File: config.mk
export PLATFORM = ihp-sg13g2
export DESIGN_NAME = shift_exec_stage
export DESIGN_NICKNAME = d
export VERILOG_FILES = /design/src/rtl/shift_exec_stage_pkg.sv /design/src/rtl/shift_exec_stage_shifter32.sv /design/src/rtl/shift_exec_stage.sv
export SDC_FILE = /design/constraint.sdc
export NUM_CORES = 1
export LEC_CHECK = 0
export BUFFER_PORTS_ARGS = -buffer_cell sg13g2_buf_2
export CELL_PAD_IN_SITES_DETAIL_PLACEMENT = 0
export CELL_PAD_IN_SITES_GLOBAL_PLACEMENT = 1
export CORE_UTILIZATION = 30
export CTS_BUF_LIST = sg13g2_buf_4 sg13g2_buf_8 sg13g2_buf_16
export CTS_CLUSTER_DIAMETER = 200
export DETAILED_ROUTE_END_ITERATION = 10
export PLACE_DENSITY_LB_ADDON = 0.3
export SYNTH_ARGS = -nofsm -noshare
export SYNTH_HDL_FRONTEND = slang
export SYNTH_SLANG_ARGS = --single-unit
File: constraint.sdc
create_clock -name clk -period 1.4 [get_ports clk]
set_clock_uncertainty 0.05 [all_clocks]
set_input_delay 0.28 -clock clk [delete_from_list [all_inputs] [get_ports clk]]
set_output_delay 0.28 -clock clk [all_outputs]
set_load 0.01 [all_outputs]
File: src/rtl/shift_exec_stage_pkg.sv
// Shared decode constants and helpers for the MIPS shift execute stage.
// Holds funct codes, shifter control encodings and the decoded S1 record.
package shift_exec_stage_pkg;

    localparam logic [5:0] FN_SLL  = 6'b000000;
    localparam logic [5:0] FN_SRL  = 6'b000010;
    localparam logic [5:0] FN_SRA  = 6'b000011;
    localparam logic [5:0] FN_SLLV = 6'b000100;
    localparam logic [5:0] FN_SRLV = 6'b000110;
    localparam logic [5:0] FN_SRAV = 6'b000111;

    localparam logic [1:0] T_SLL = 2'b10;
    localparam logic [1:0] T_SRL = 2'b00;
    localparam logic [1:0] T_SRA = 2'b01;

    typedef struct packed {
        logic [31:0] d;
        logic [4:0]  s;
        logic [1:0]  t;
        logic [4:0]  rd;
        logic        err;
    } dec_t;

    function automatic logic [31:0] bitrev32(input logic [31:0] x);
        logic [31:0] r;
        for (int i = 0; i < 32; i++) begin
            r[i] = x[31-i];
        end
        return r;
    endfunction

    function automatic dec_t decode(input logic [5:0]  funct,
                                    input logic [4:0]  shamt,
                                    input logic [4:0]  rs_amt,
                                    input logic [31:0] rt_data,
                                    input logic [4:0]  rd);
        dec_t r;
        r.d   = rt_data;
        r.s   = shamt;
        r.t   = T_SRL;
        r.rd  = rd;
        r.err = 1'b0;
        case (funct)
            FN_SLL:  r.t = T_SLL;
            FN_SRL:  r.t = T_SRL;
            FN_SRA:  r.t = T_SRA;
            FN_SLLV: begin r.t = T_SLL; r.s = rs_amt; end
            FN_SRLV: begin r.t = T_SRL; r.s = rs_amt; end
            FN_SRAV: begin r.t = T_SRA; r.s = rs_amt; end
            default: begin r.err = 1'b1; r.s = 5'd0; r.d = 32'd0; end
        endcase
        return r;
    endfunction

endpackage

File: src/rtl/shift_exec_stage_shifter32.sv
// 32-bit logarithmic barrel shifter: left, logical right, arithmetic right.
// Purely combinational, zero latency, no flow control.
// Left shifts reuse the right-shift network on a bit-reversed operand.
module shifter32
    import shift_exec_stage_pkg::*;
(
    input  logic [31:0] d,
    input  logic [4:0]  s,
    input  logic [1:0]  t,
    output logic [31:0] r
);

    logic [31:0] x;
    logic        fill;

    always_comb begin
        x    = (t == T_SLL) ? bitrev32(d) : d;
        fill = (t == T_SRA) && d[31];
        for (int i = 0; i < 5; i++) begin
            if (s[i]) begin
                x = (x >> (1 << i)) | (fill ? ~(32'hFFFF_FFFF >> (1 << i)) : 32'h0);
            end
        end
        r = (t == T_SLL) ? bitrev32(x) : x;
    end

endmodule

File: src/rtl/shift_exec_stage.sv
// MIPS R-type shift execute stage: decode -> S1 -> barrel shifter -> S2.
// Latency: accepted at edge N, result visible after edge N+1.
// Backpressure: S2 holds while out_ready low, S1 fills, then in_ready drops.
module shift_exec_stage
    import shift_exec_stage_pkg::*;
#(
    parameter int ZERO_RD_SUPPRESS = 1
) (
    input  logic        clk,
    input  logic        rst,
    input  logic        flush,
    input  logic        in_valid,
    output logic        in_ready,
    input  logic [5:0]  funct,
    input  logic [4:0]  shamt,
    input  logic [31:0] rs_data,
    input  logic [31:0] rt_data,
    input  logic [4:0]  rd,
    output logic        out_valid,
    input  logic        out_ready,
    output logic [31:0] out_data,
    output logic [4:0]  out_rd,
    output logic        out_we,
    output logic        out_err
);

    dec_t        dec_n;
    dec_t        s1_q;
    logic        s1_valid;
    logic        s2_valid;
    logic        s2_free;
    logic        s1_adv;
    logic        in_fire;
    logic        s1_we;
    logic [31:0] shift_r;
    logic        unused_rs_hi;

    // Only the low five bits of rs act as a shift amount.
    assign unused_rs_hi = ^rs_data[31:5];

    assign dec_n    = decode(funct, shamt, rs_data[4:0], rt_data, rd);
    assign s2_free  = !s2_valid || out_ready;
    assign in_ready = !s1_valid || s2_free;
    assign s1_adv   = s1_valid && s2_free;
    assign in_fire  = in_valid && in_ready;
    assign out_valid = s2_valid;
    assign s1_we    = !s1_q.err && !((ZERO_RD_SUPPRESS != 0) && (s1_q.rd == 5'd0));

    shifter32 u_shifter (
        .d (s1_q.d),
        .s (s1_q.s),
        .t (s1_q.t),
        .r (shift_r)
    );

    always_ff @(posedge clk) begin
        if (rst) begin
            s1_valid <= 1'b0;
            s2_valid <= 1'b0;
            s1_q     <= '0;
            out_data <= 32'd0;
            out_rd   <= 5'd0;
            out_we   <= 1'b0;
            out_err  <= 1'b0;
        end else if (flush) begin
            s1_valid <= 1'b0;
            s2_valid <= 1'b0;
        end else begin
            if (in_fire) begin
                s1_valid <= 1'b1;
                s1_q     <= dec_n;
            end else if (s1_adv) begin
                s1_valid <= 1'b0;
            end
            // S2 payload only changes on a load, keeping it stable under stall.
            if (s1_adv) begin
                s2_valid <= 1'b1;
                out_data <= s1_q.err ? 32'd0 : shift_r;
                out_rd   <= s1_q.rd;
                out_we   <= s1_we;
                out_err  <= s1_q.err;
            end else if (s2_valid && out_ready) begin
                s2_valid <= 1'b0;
            end
        end
    end

endmodule
==> metrics, run 1 <==
WHS Path Cells 3; CP max-delay cell mux4_1; Clock Latency Late Sink 310 ps; synth warn 1; R2R setup slack -290 ps; minimum clock period 1690 ps; H-tree levels 4; Worst-Margin Slew 360 ps; Netlist cell types 35; Metal2 WL 18.2 mm; clock slew at reported path FFs 30 ps; RSZ-0062 raised after global routing yes; crit path max fanout 8; CTS Buf Count 17; Fin. Hold Viols 0; TritonCTS clock tree built; Slew Viols, Final 0; area grow syn2layout 39.9%; Final Cycle Share 121%; Critical Path Start Type register; Finished Core Util between 40% and 50%; top sig layer Metal5; Top FF cell, synth dfrbpq_1; min-delay src rd[2]; sequential fraction of the synthesis area 32.7%; io pins 126; gr ovfl total 0; Avg Cell Area, Syn around 15 um^2; PwrDens 354 nW/um^2; Port Buffers roughly 100; Metal3 routed WL 17.4 mm; number of antenna violations at the first check in global routing 0; DR WL/cell around 27 um; final WL around 37 mm; fin worst setup slack -289 ps; final non-filler cell area 18000 um^2; Fillers 2707; failing checks fanout limit, setup timing; DR WL Metal4 about 1.3 mm; via count 7933; clock buffer depth 2; die area 58700 um^2; CP peak stage delay 240 ps; antenna-violating nets left 0; count of final setup violators 32; Max Clk Rate 592 MHz; Mapped Cells 862; Post-Place Cell Area between 15000 and 20000 um^2; largest net degree at the start of global routing 17; GP Congestion a little over 0.5; FF-to-FF path depth 11; Max-cap violations 0; VDD IR max 12900 uV; Final HPWL DP around 30 mm; ratio of cells with drive above 1 in the final layout 20.5%; drt initial violations 451; Core ar. 42200 um^2; Critical Path Sink Type register; vias in the first global route 8181; FF-to-FF End out_data[6]; Remaining DRCs 0; fin nets 1441; cell chain of the critical path nor2b_2, buf_8, buf_2, buf_8, mux4_1, mux4_1, nand2_1, o21ai_1, a221oi_1, buf_2, a21o_1; Pleak roughly 1600 nW; Crit Path Class register to register; CP Data Arrival Time 1820 ps; die height ~240 um; Req. time, crit path 1530 ps; CTS root buffer buf_8; row count 54; Post-Syn Area between 10000 and 15000 um^2; initial cell density of the core a little under a third; First-pass DRT Iterations 5; outcome complete, but fails checks; Worst R2R Start s1_q[7]; max_slew headroom 85.7%; Worst Hold Class primary input to register; total track usage 8.26%; synthesis-stage register bit count 86; Via-to-Cell Ratio ~5.8; Hold Path End s1_q[3]; antenna cell count 0; max-fanout violation count 1; tap cells 0; Die X 242 um; CTS sink count 86; first-pass GRT wire length 55.4 mm
==> power breakdown <==
group / switching, mW / internal, mW
registers: 0.0115 / 3.35
logic: 0.212 / 0.191
clock network: 0.887 / 1.73
==> worst max-delay path, delay by kind of cell (launching register included) <==
family	cells	cell delay (ps)
mux	2	430
buf+inv	4	400
compound gates	3	320
flops	1	190
simple gates	2	180
==> what timing repair did <==
action | 4_1_cts | 5_1_grt
gates resized for setup | 26 | 53
endpoints found under the setup margin | 32 | 32
pin swaps | 18 | 46
hold buffers | 0 | 0
setup buffers | 31 | 33
==> through the flow <==
step | setup WS [ps] | hold slack, ps | instances | setup TNS [ps] | total power [mW]
global route | -372 | 80.7 | 1364 | -9520 | 6.59
floorplan | -38.7 | 233 | 947 | -290 | 3.60
global placement | -314 | 240 | 1285 | -7970 | 3.77
detailed placement | -314 | 245 | 1285 | -7960 | 3.78
finish | -289 | 102 | 1364 | -7150 | 6.39
CTS | -255 | 63.2 | 1343 | -6430 | 6.44
==> layout by cell type, fill, tap and decap left out, drive strengths merged <==
cell type and instances:
buf 499, nand2 97, tiehi 86, dfrbpq 86
a21oi 85, nor2 83, o21ai 61, nand3 56
a22oi 52, inv 52, mux4 46, mux2 35
nand2b 25, nor3 19, a221oi 16, or2 13
a21o 12, nor2b 11, nor4 8, and2 7
nand3b 6, nand4 3, or3 3, and3 3
==> final cells by class <==
| class | count | area, um^2 | area share, % |
|---|---|---|---|
| tie cells | 86 | 624 | 3.46 |
| clock buffers | 17 | 749 | 4.16 |
| multi-input cells | 641 | 7610 | 42.2 |
| clock inverters | 10 | 54.4 | 0.302 |
| repair buffers | 482 | 4540 | 25.2 |
| flip-flops and latches | 86 | 4220 | 23.4 |
| inverters | 42 | 232 | 1.29 |
==> cell usage after synthesis (24+ instances only) <==
library cell / instances / area (um^2)
nand2_1: 97 / 704
dfrbpq_1: 86 / 4210
a21oi_1: 84 / 762
nor2_1: 80 / 581
o21ai_1: 61 / 553
nand3_1: 56 / 508
buf_1: 53 / 385
a22oi_1: 52 / 564
mux4_1: 46 / 1750
inv_1: 40 / 218
mux2_1: 34 / 617
nand2b_1: 24 / 218
==> per-layer routing <==
metal,vias to the layer above,track usage [%]
Metal1,4119,-
Metal2,3614,19.4
Metal3,198,14.1
Metal4,2,0
Metal5,-,0
==> worst max path at each step <==
stage,start,end,cells after the start
2_1_floorplan,s1_q[7],out_data[28],10
3_3_place_gp,s1_q[9],out_data[9],9
3_5_place_dp,s1_q[7],out_data[9],11
4_1_cts,s1_q[7],out_data[9],9
5_1_grt,s1_q[7],out_data[21],11
6_report,s1_q[7],out_data[6],11
==> registers in the layout (all words and copies together), names as in the netlist <==
register and count:
s1_valid 1, out_err 1, s1_q 45, out_valid 1
out_data 32, out_rd 5, out_we 1
==> cells by family (layout without fill, tap and decap cells) <==
family / count (synthesis) / count (layout) / share of synthesized area (%)
simple gates: 334 / 334 / 21.7
compound gates: 226 / 226 / 17.7
buf+inv: 134 / 551 / 9.27
flops: 86 / 86 / 32.7
mux: 81 / 81 / 18.5
other cells: 1 / 86 / 0.0563
No activity file was read; power rests on OpenSTA's default activity.
==> run 2: changes to the inputs <==
CORE_UTILIZATION = 42   (was 30)
SETUP_SLACK_MARGIN = 0.4   (was default)
==> run 2 against run 1 <==
Largest power group unchanged. Combinational power rose by 19%. Largest cell class unchanged. Fmax rose by 3.5%. Final cell count fell by 3.9%. Critical endpoint is now out_data[25]. Critical path depth fell by 1. Register-to-register slack improved by 60 ps. The flow still finishes with violations (fanout limit, setup timing). Power rose by 0.69%. Sequential cell count did not move.
==> metrics, run 2 (synthesized netlist as in run 1, its figures left out) <==
initial cell density of the core 43.4%; CP Data Arrival Time 1770 ps; fin worst setup slack -232 ps; Via-to-Cell Ratio 5.96; Finished Core Util 61.3%; largest net degree at the start of global routing 17; Die X 210 um; RSZ-0062 raised after global routing yes; FF-to-FF End out_data[25]; CP delay by family, top multiplexers; First-pass DRT Iterations 4; CTS root buffer buf_8; GP Congestion 0.543; PwrDens around 350 nW/um^2; first-pass GRT wire length 53.3 mm; Max-cap violations 0; Worst-Margin Slew ~250 ps; commonest non-fill, non-tap cell in the layout buf_1; fin nets 1388; final non-filler cell area 18200 um^2; Worst R2R Start s1_q[7]; number of antenna violations at the first check in global routing 0; Post-Place Cell Area 16200 um^2; Fin. Hold Viols 0; Clock Latency Late Sink 310 ps; final WL ~35 mm; io pins around 130; ratio of cells with drive above 1 in the final layout 24.3%; die area 44200 um^2; die height 210 um; CP max-delay cell mux4_1; Hold Path End s1_valid; tap cells 0; CTS sink count 86; failing checks fanout limit, setup timing; count of final setup violators 32; clock buffer depth 2; max reg flops 45; GR Layer Usage Metal2 26.3%; Metal3 usage 16.4%; most frequent cells in the layout 198 x buf_1, 165 x buf_2, 86 x tiehi; Worst Hold Class primary input to register; crit path max fanout 7; Max Clk Rate just over 600 MHz; min-delay src in_valid; Core ar. 29700 um^2; antenna cell count 0; outcome complete, but fails checks; total track usage 10.4%; gr busiest metal Metal2; H-tree levels 4; Crit Path Class register to register; Critical Path Sink Type register; Slew Viols, Final 0; via count 7817; max-fanout violation count 1; antenna-violating nets left 0; cell chain of the critical path nor2b_2, buf_8, buf_2, mux4_1, mux4_1, nand2_2, o21ai_1, a221oi_1, buf_2, a21o_1; Bufs and invs on worst path 3; Pleak approximately 830 nW; R2R setup slack -230 ps; CP peak stage delay 260 ps; max_slew headroom 89.9%; total power 6.43 mW; Final Cycle Share 117%; Top reg by flops s1_q; Req. time, crit path approximately 1500 ps; Remaining DRCs 0; DR WL/cell 26.5 um; Port Buffers 98; TritonCTS clock tree built; Fillers 1649; row count 45; largest registers s1_q (45), out_data (32), out_rd (5); CTS Buf Count 17; FF-to-FF path depth 10; minimum clock period 1630 ps; vias in the first global route 7941; VDD IR max 8840 uV; area grow syn2layout 41.3%; clock slew at reported path FFs about 30 ps; Critical Path Start Type register; global-route Metal4 utilization 0.0700%; WHS Path Cells 3; Final HPWL DP between 20 and 30 mm; drt initial violations 545; gr ovfl total 0
-- run 2: final cells by class --
| cell class | instances | area, um^2 | area share (%) |
|---|---|---|---|
| clock buffers | 17 | 749 | 4.11 |
| clock inverters | 10 | 54.4 | 0.299 |
| inverters | 42 | 232 | 1.28 |
| multi-input cells | 641 | 7740 | 42.5 |
| flip-flops and latches | 86 | 4220 | 23.2 |
| tie cells | 86 | 624 | 3.43 |
| repair buffers | 429 | 4600 | 25.3 |
-- run 2: worst max path at each step --
stage / startpoint / cells past startpoint / to / slack (ps)
2_1_floorplan: s1_q[7] / 10 / out_data[28] / -40
4_1_cts: s1_q[7] / 10 / out_data[25] / -200
6_report: s1_q[7] / 10 / out_data[25] / -230
3_5_place_dp: s1_q[7] / 8 / out_data[25] / -310
5_1_grt: s1_q[7] / 10 / out_data[10] / -340
3_3_place_gp: s1_q[7] / 9 / out_data[21] / -250
-- run 2: timing repair --
action / CTS / global route
resized for setup: 88 / 33
hold buffers: 0 / 0
gates cloned: 0 / 0
pin swaps: 66 / 43
setup endpoints to repair: 78 / 86
setup buffers: 39 / 10
-- run 2: tightest hold or removal path: stages --
cell and delay (ps):
buf_2 60, a21oi_1 50, nor3_1 30
-- run 2: routing by layer --
| layer | part of all wire (%) | routed length, um |
|---|---|---|
| Metal2 | 50 | 17500 |
| Metal3 | 44 | 15400 |
| Metal4 | 5.2 | 1800 |
| Metal5 | 0 | 0 |
-- run 2: metrics by stage --
stage | TNS (ps) | worst slack [ps] | std cells | hold WS (ps)
finish | -5720 | -232 | 1311 | 103
global route | -8940 | -338 | 1311 | 56.4
CTS | -5230 | -198 | 1301 | 62.9
detailed placement | -7830 | -307 | 1235 | 243
global placement | -6470 | -255 | 1235 | 238
floorplan | -351 | -38.7 | 947 | 233
-- run 2: power breakdown --
part	internal, mW	switching, mW
Combinational	0.249	0.229
Clock	1.73	0.853
Sequential	3.35	0.0130
==> run 3: changes to the inputs <==
ABC_AREA = 1   (was default)
CORE_UTILIZATION = 40   (was 42)
==> run 3 against run 2 <==
The run still ends with fanout limit, setup timing unresolved. Die area decreased by 3.7%. Combinational power grew 150%. Utilization shrank 4.2 points. Final area fell by 11%. Sequential cell count unchanged. Synthesized area is 8.9% lower. Power grew 11%. Non-clock buffer count shrank 105. Final cell count decreased by 3.1%. Critical endpoint is now out_data[6].
==> metrics, run 3 <==
area share of the largest cell type after synthesis 35.9%; max-fanout violation count 1; DP Cell Count approximately 1200; Fin. Hold Viols 0; CTS Buf Count 17; Critical Path Sink Type register; R2R setup slack -240 ps; CTS root buffer buf_8; count of final setup violators 32; DR WL/cell 22.7 um; outcome complete, but fails checks; Req. time, crit path between 1500 and 2000 ps; most frequent CP cell nand3_1; fin cells 1271; via count 7214; drt initial violations 294; clock slew at reported path FFs 30 ps; Remaining DRCs 0; max reg flops 45; gr ovfl total 0; Finished Core Util 57.1%; fin worst setup slack -236 ps; failing checks fanout limit, setup timing; Hold Path End s1_q[25]; cts hold-fix bufs 0; tap cells 0; crit path max fanout 8; minimum clock period 1640 ps; Synth area leaders dfrbpq_1 36%, nand3_1 25%, nand2_1 11%; total track usage under 10%; die area around 43000 um^2; Die X 206 um; final WL approximately 29 mm; clock buffer depth 2; GP Congestion 0.536; Worst Hold Class primary input to register; Final Cycle Share 117%; WHS Path Cells 3; Post-Syn Area 11700 um^2; Mapped Cells 911; Critical Path Start Type register; first-pass GRT wire length 45.4 mm; antenna cell count 0; Via-to-Cell Ratio 5.68; Top FF cell, synth dfrbpq_1; Avg Cell Area, Syn approximately 13 um^2; max_slew headroom 90.7%; antenna-violating nets left 0; most frequent cells in the layout 321 x nand3_1, 141 x buf_1, 140 x nand2_1; initial cell density of the core about two fifths; largest registers s1_q (45), out_data (32), out_rd (5); Top reg by flops s1_q; number of antenna violations at the first check in global routing 0; CP Data Arrival Time around 1800 ps; Worst R2R Start s1_q[6]; sequential fraction of the synthesis area 35.9%; fin nets 1348; Post-Place Cell Area 14200 um^2; Pleak 863 nW; VDD IR max 30500 uV; FF-to-FF path depth 14; CP max-delay cell dfrbpq_2; largest net degree at the start of global routing 17; FF-to-FF End out_data[6]; Slew Viols, Final 0; PwrDens about 440 nW/um^2; RSZ-0062 raised after global routing yes; final non-filler cell area 16200 um^2; die height 206 um; synth cell count leaders 321 x nand3_1, 181 x nand2_1, 86 x dfrbpq_1, 57 x nand2_2, 56 x a21oi_1; final hold slack between 100 and 150 ps; Netlist cell types 24; Port Buffers 98; io pins between 100 and 150; Final HPWL DP 23.5 mm; ratio of cells with drive above 1 in the final layout 25.8%; commonest non-fill, non-tap cell in the layout nand3_1; Max-cap violations 0; Max Clk Rate 611 MHz; First-pass DRT Iterations 5; Worst-Margin Slew roughly 230 ps; cell chain of the critical path buf_8, nor2_2, buf_8, nand2_1, nand3_1, nand3_1, buf_1, nand3_1, nand2_1, nand2_1, nand3_1, nand3_1, nand3_1, a21oi_1; H-tree levels 4; Crit Path Class register to register; Core ar. 28400 um^2; min-delay src rt_data[12]; CP peak stage delay 220 ps; count leader, synth nand3_1; post-synth top area cell dfrbpq_1; area grow syn2layout 38.3%; synthesis-stage register bit count 86; TritonCTS clock tree built; row count between 40 and 50; synth warn 1; Clock Latency Late Sink 300 ps; CTS sink count 86; vias in the first global route about 7400
## run 3: cell types whose count changed after synthesis, sizes merged, moves of 15 or more
| cell | previous run | this run |
|---|---|---|
| buf | 92 | 76 |
| inv | 42 | 22 |
| a221oi | 16 | 0 |
| o21ai | 61 | 19 |
| nand2b | 25 | 5 |
| nand2 | 97 | 238 |
| a21oi | 85 | 59 |
| a22oi | 52 | 37 |
| mux4 | 46 | 0 |
| nor2 | 83 | 41 |
| mux2 | 35 | 0 |
| nand3 | 56 | 321 |
## run 3: worst max path at each step
stage             from            to  slack, ps  cells past startpoint
2_1_floorplan  s1_q[6]  out_data[30]        130                     14
3_3_place_gp   s1_q[7]  out_data[27]       -210                     12
3_5_place_dp   s1_q[9]   out_data[7]       -340                     14
4_1_cts        s1_q[6]   out_data[8]       -190                     15
5_1_grt        s1_q[6]   out_data[0]       -330                     14
6_report       s1_q[6]   out_data[6]       -240                     14
## run 3: final cells by class
| class | count | area (um^2) |
|---|---|---|
| clock inverter | 10 | 54.4 |
| fill | 1655 | 12200 |
| multi-input combinational | 726 | 6580 |
| clock buffer | 17 | 749 |
| sequential | 86 | 4220 |
| inverter | 22 | 183 |
| timing repair buffer | 324 | 3810 |
| tie | 86 | 624 |
## run 3: metal layers
metal	up-vias	routed length (um)	global-route usage, %	part of all wire [%]
Metal1	3869	-	-	-
Metal4	0	493	0	1.7
Metal3	88	12900	15.2	45
Metal2	3257	15400	22.2	54
Metal5	-	0	0	0
## run 3: kinds of logic (layout without fill, tap and decap cells)
logic type	after synthesis	in the layout	share of synthesized area, %
buf+inv	98	373	9.62
compound gates	115	115	9.59
flops	86	86	35.9
other cells	1	86	0.0619
simple gates	611	611	44.8
## run 3: critical path, delay by kind of cell, from the launching register on
kind,cells,cell delay (ps)
AOI/OAI and AO/OA,1,80
and+or+nand+nor,10,860
buffers and inverters,3,310
DFF,1,220
## run 3: metrics by stage
| stage | power (mW) | worst slack, ps | TNS, ps |
|---|---|---|---|
| floorplan | 4.12 | 129 | 0 |
| CTS | 7.11 | -187 | -4920 |
| global route | 7.41 | -325 | -9330 |
| global placement | 4.44 | -208 | -5650 |
| detailed placement | 4.45 | -342 | -9170 |
| finish | 7.13 | -236 | -5670 |
## run 3: where the power goes
part / total, mW / switching (mW) / internal, mW
logic: 1.18 / 0.655 / 0.520
clock network: 2.53 / 0.795 / 1.73
registers: 3.42 / 0.0264 / 3.40
total: 7.13 / 1.48 / 5.65
## run 3: timing repair
action                                  in CTS  in global routing
gates resized for setup                     81                 37
pin swaps                                   71                 53
endpoints found under the setup margin      78                 81
setup buffers                               13                 23
hold endpoints to repair                     0                  0
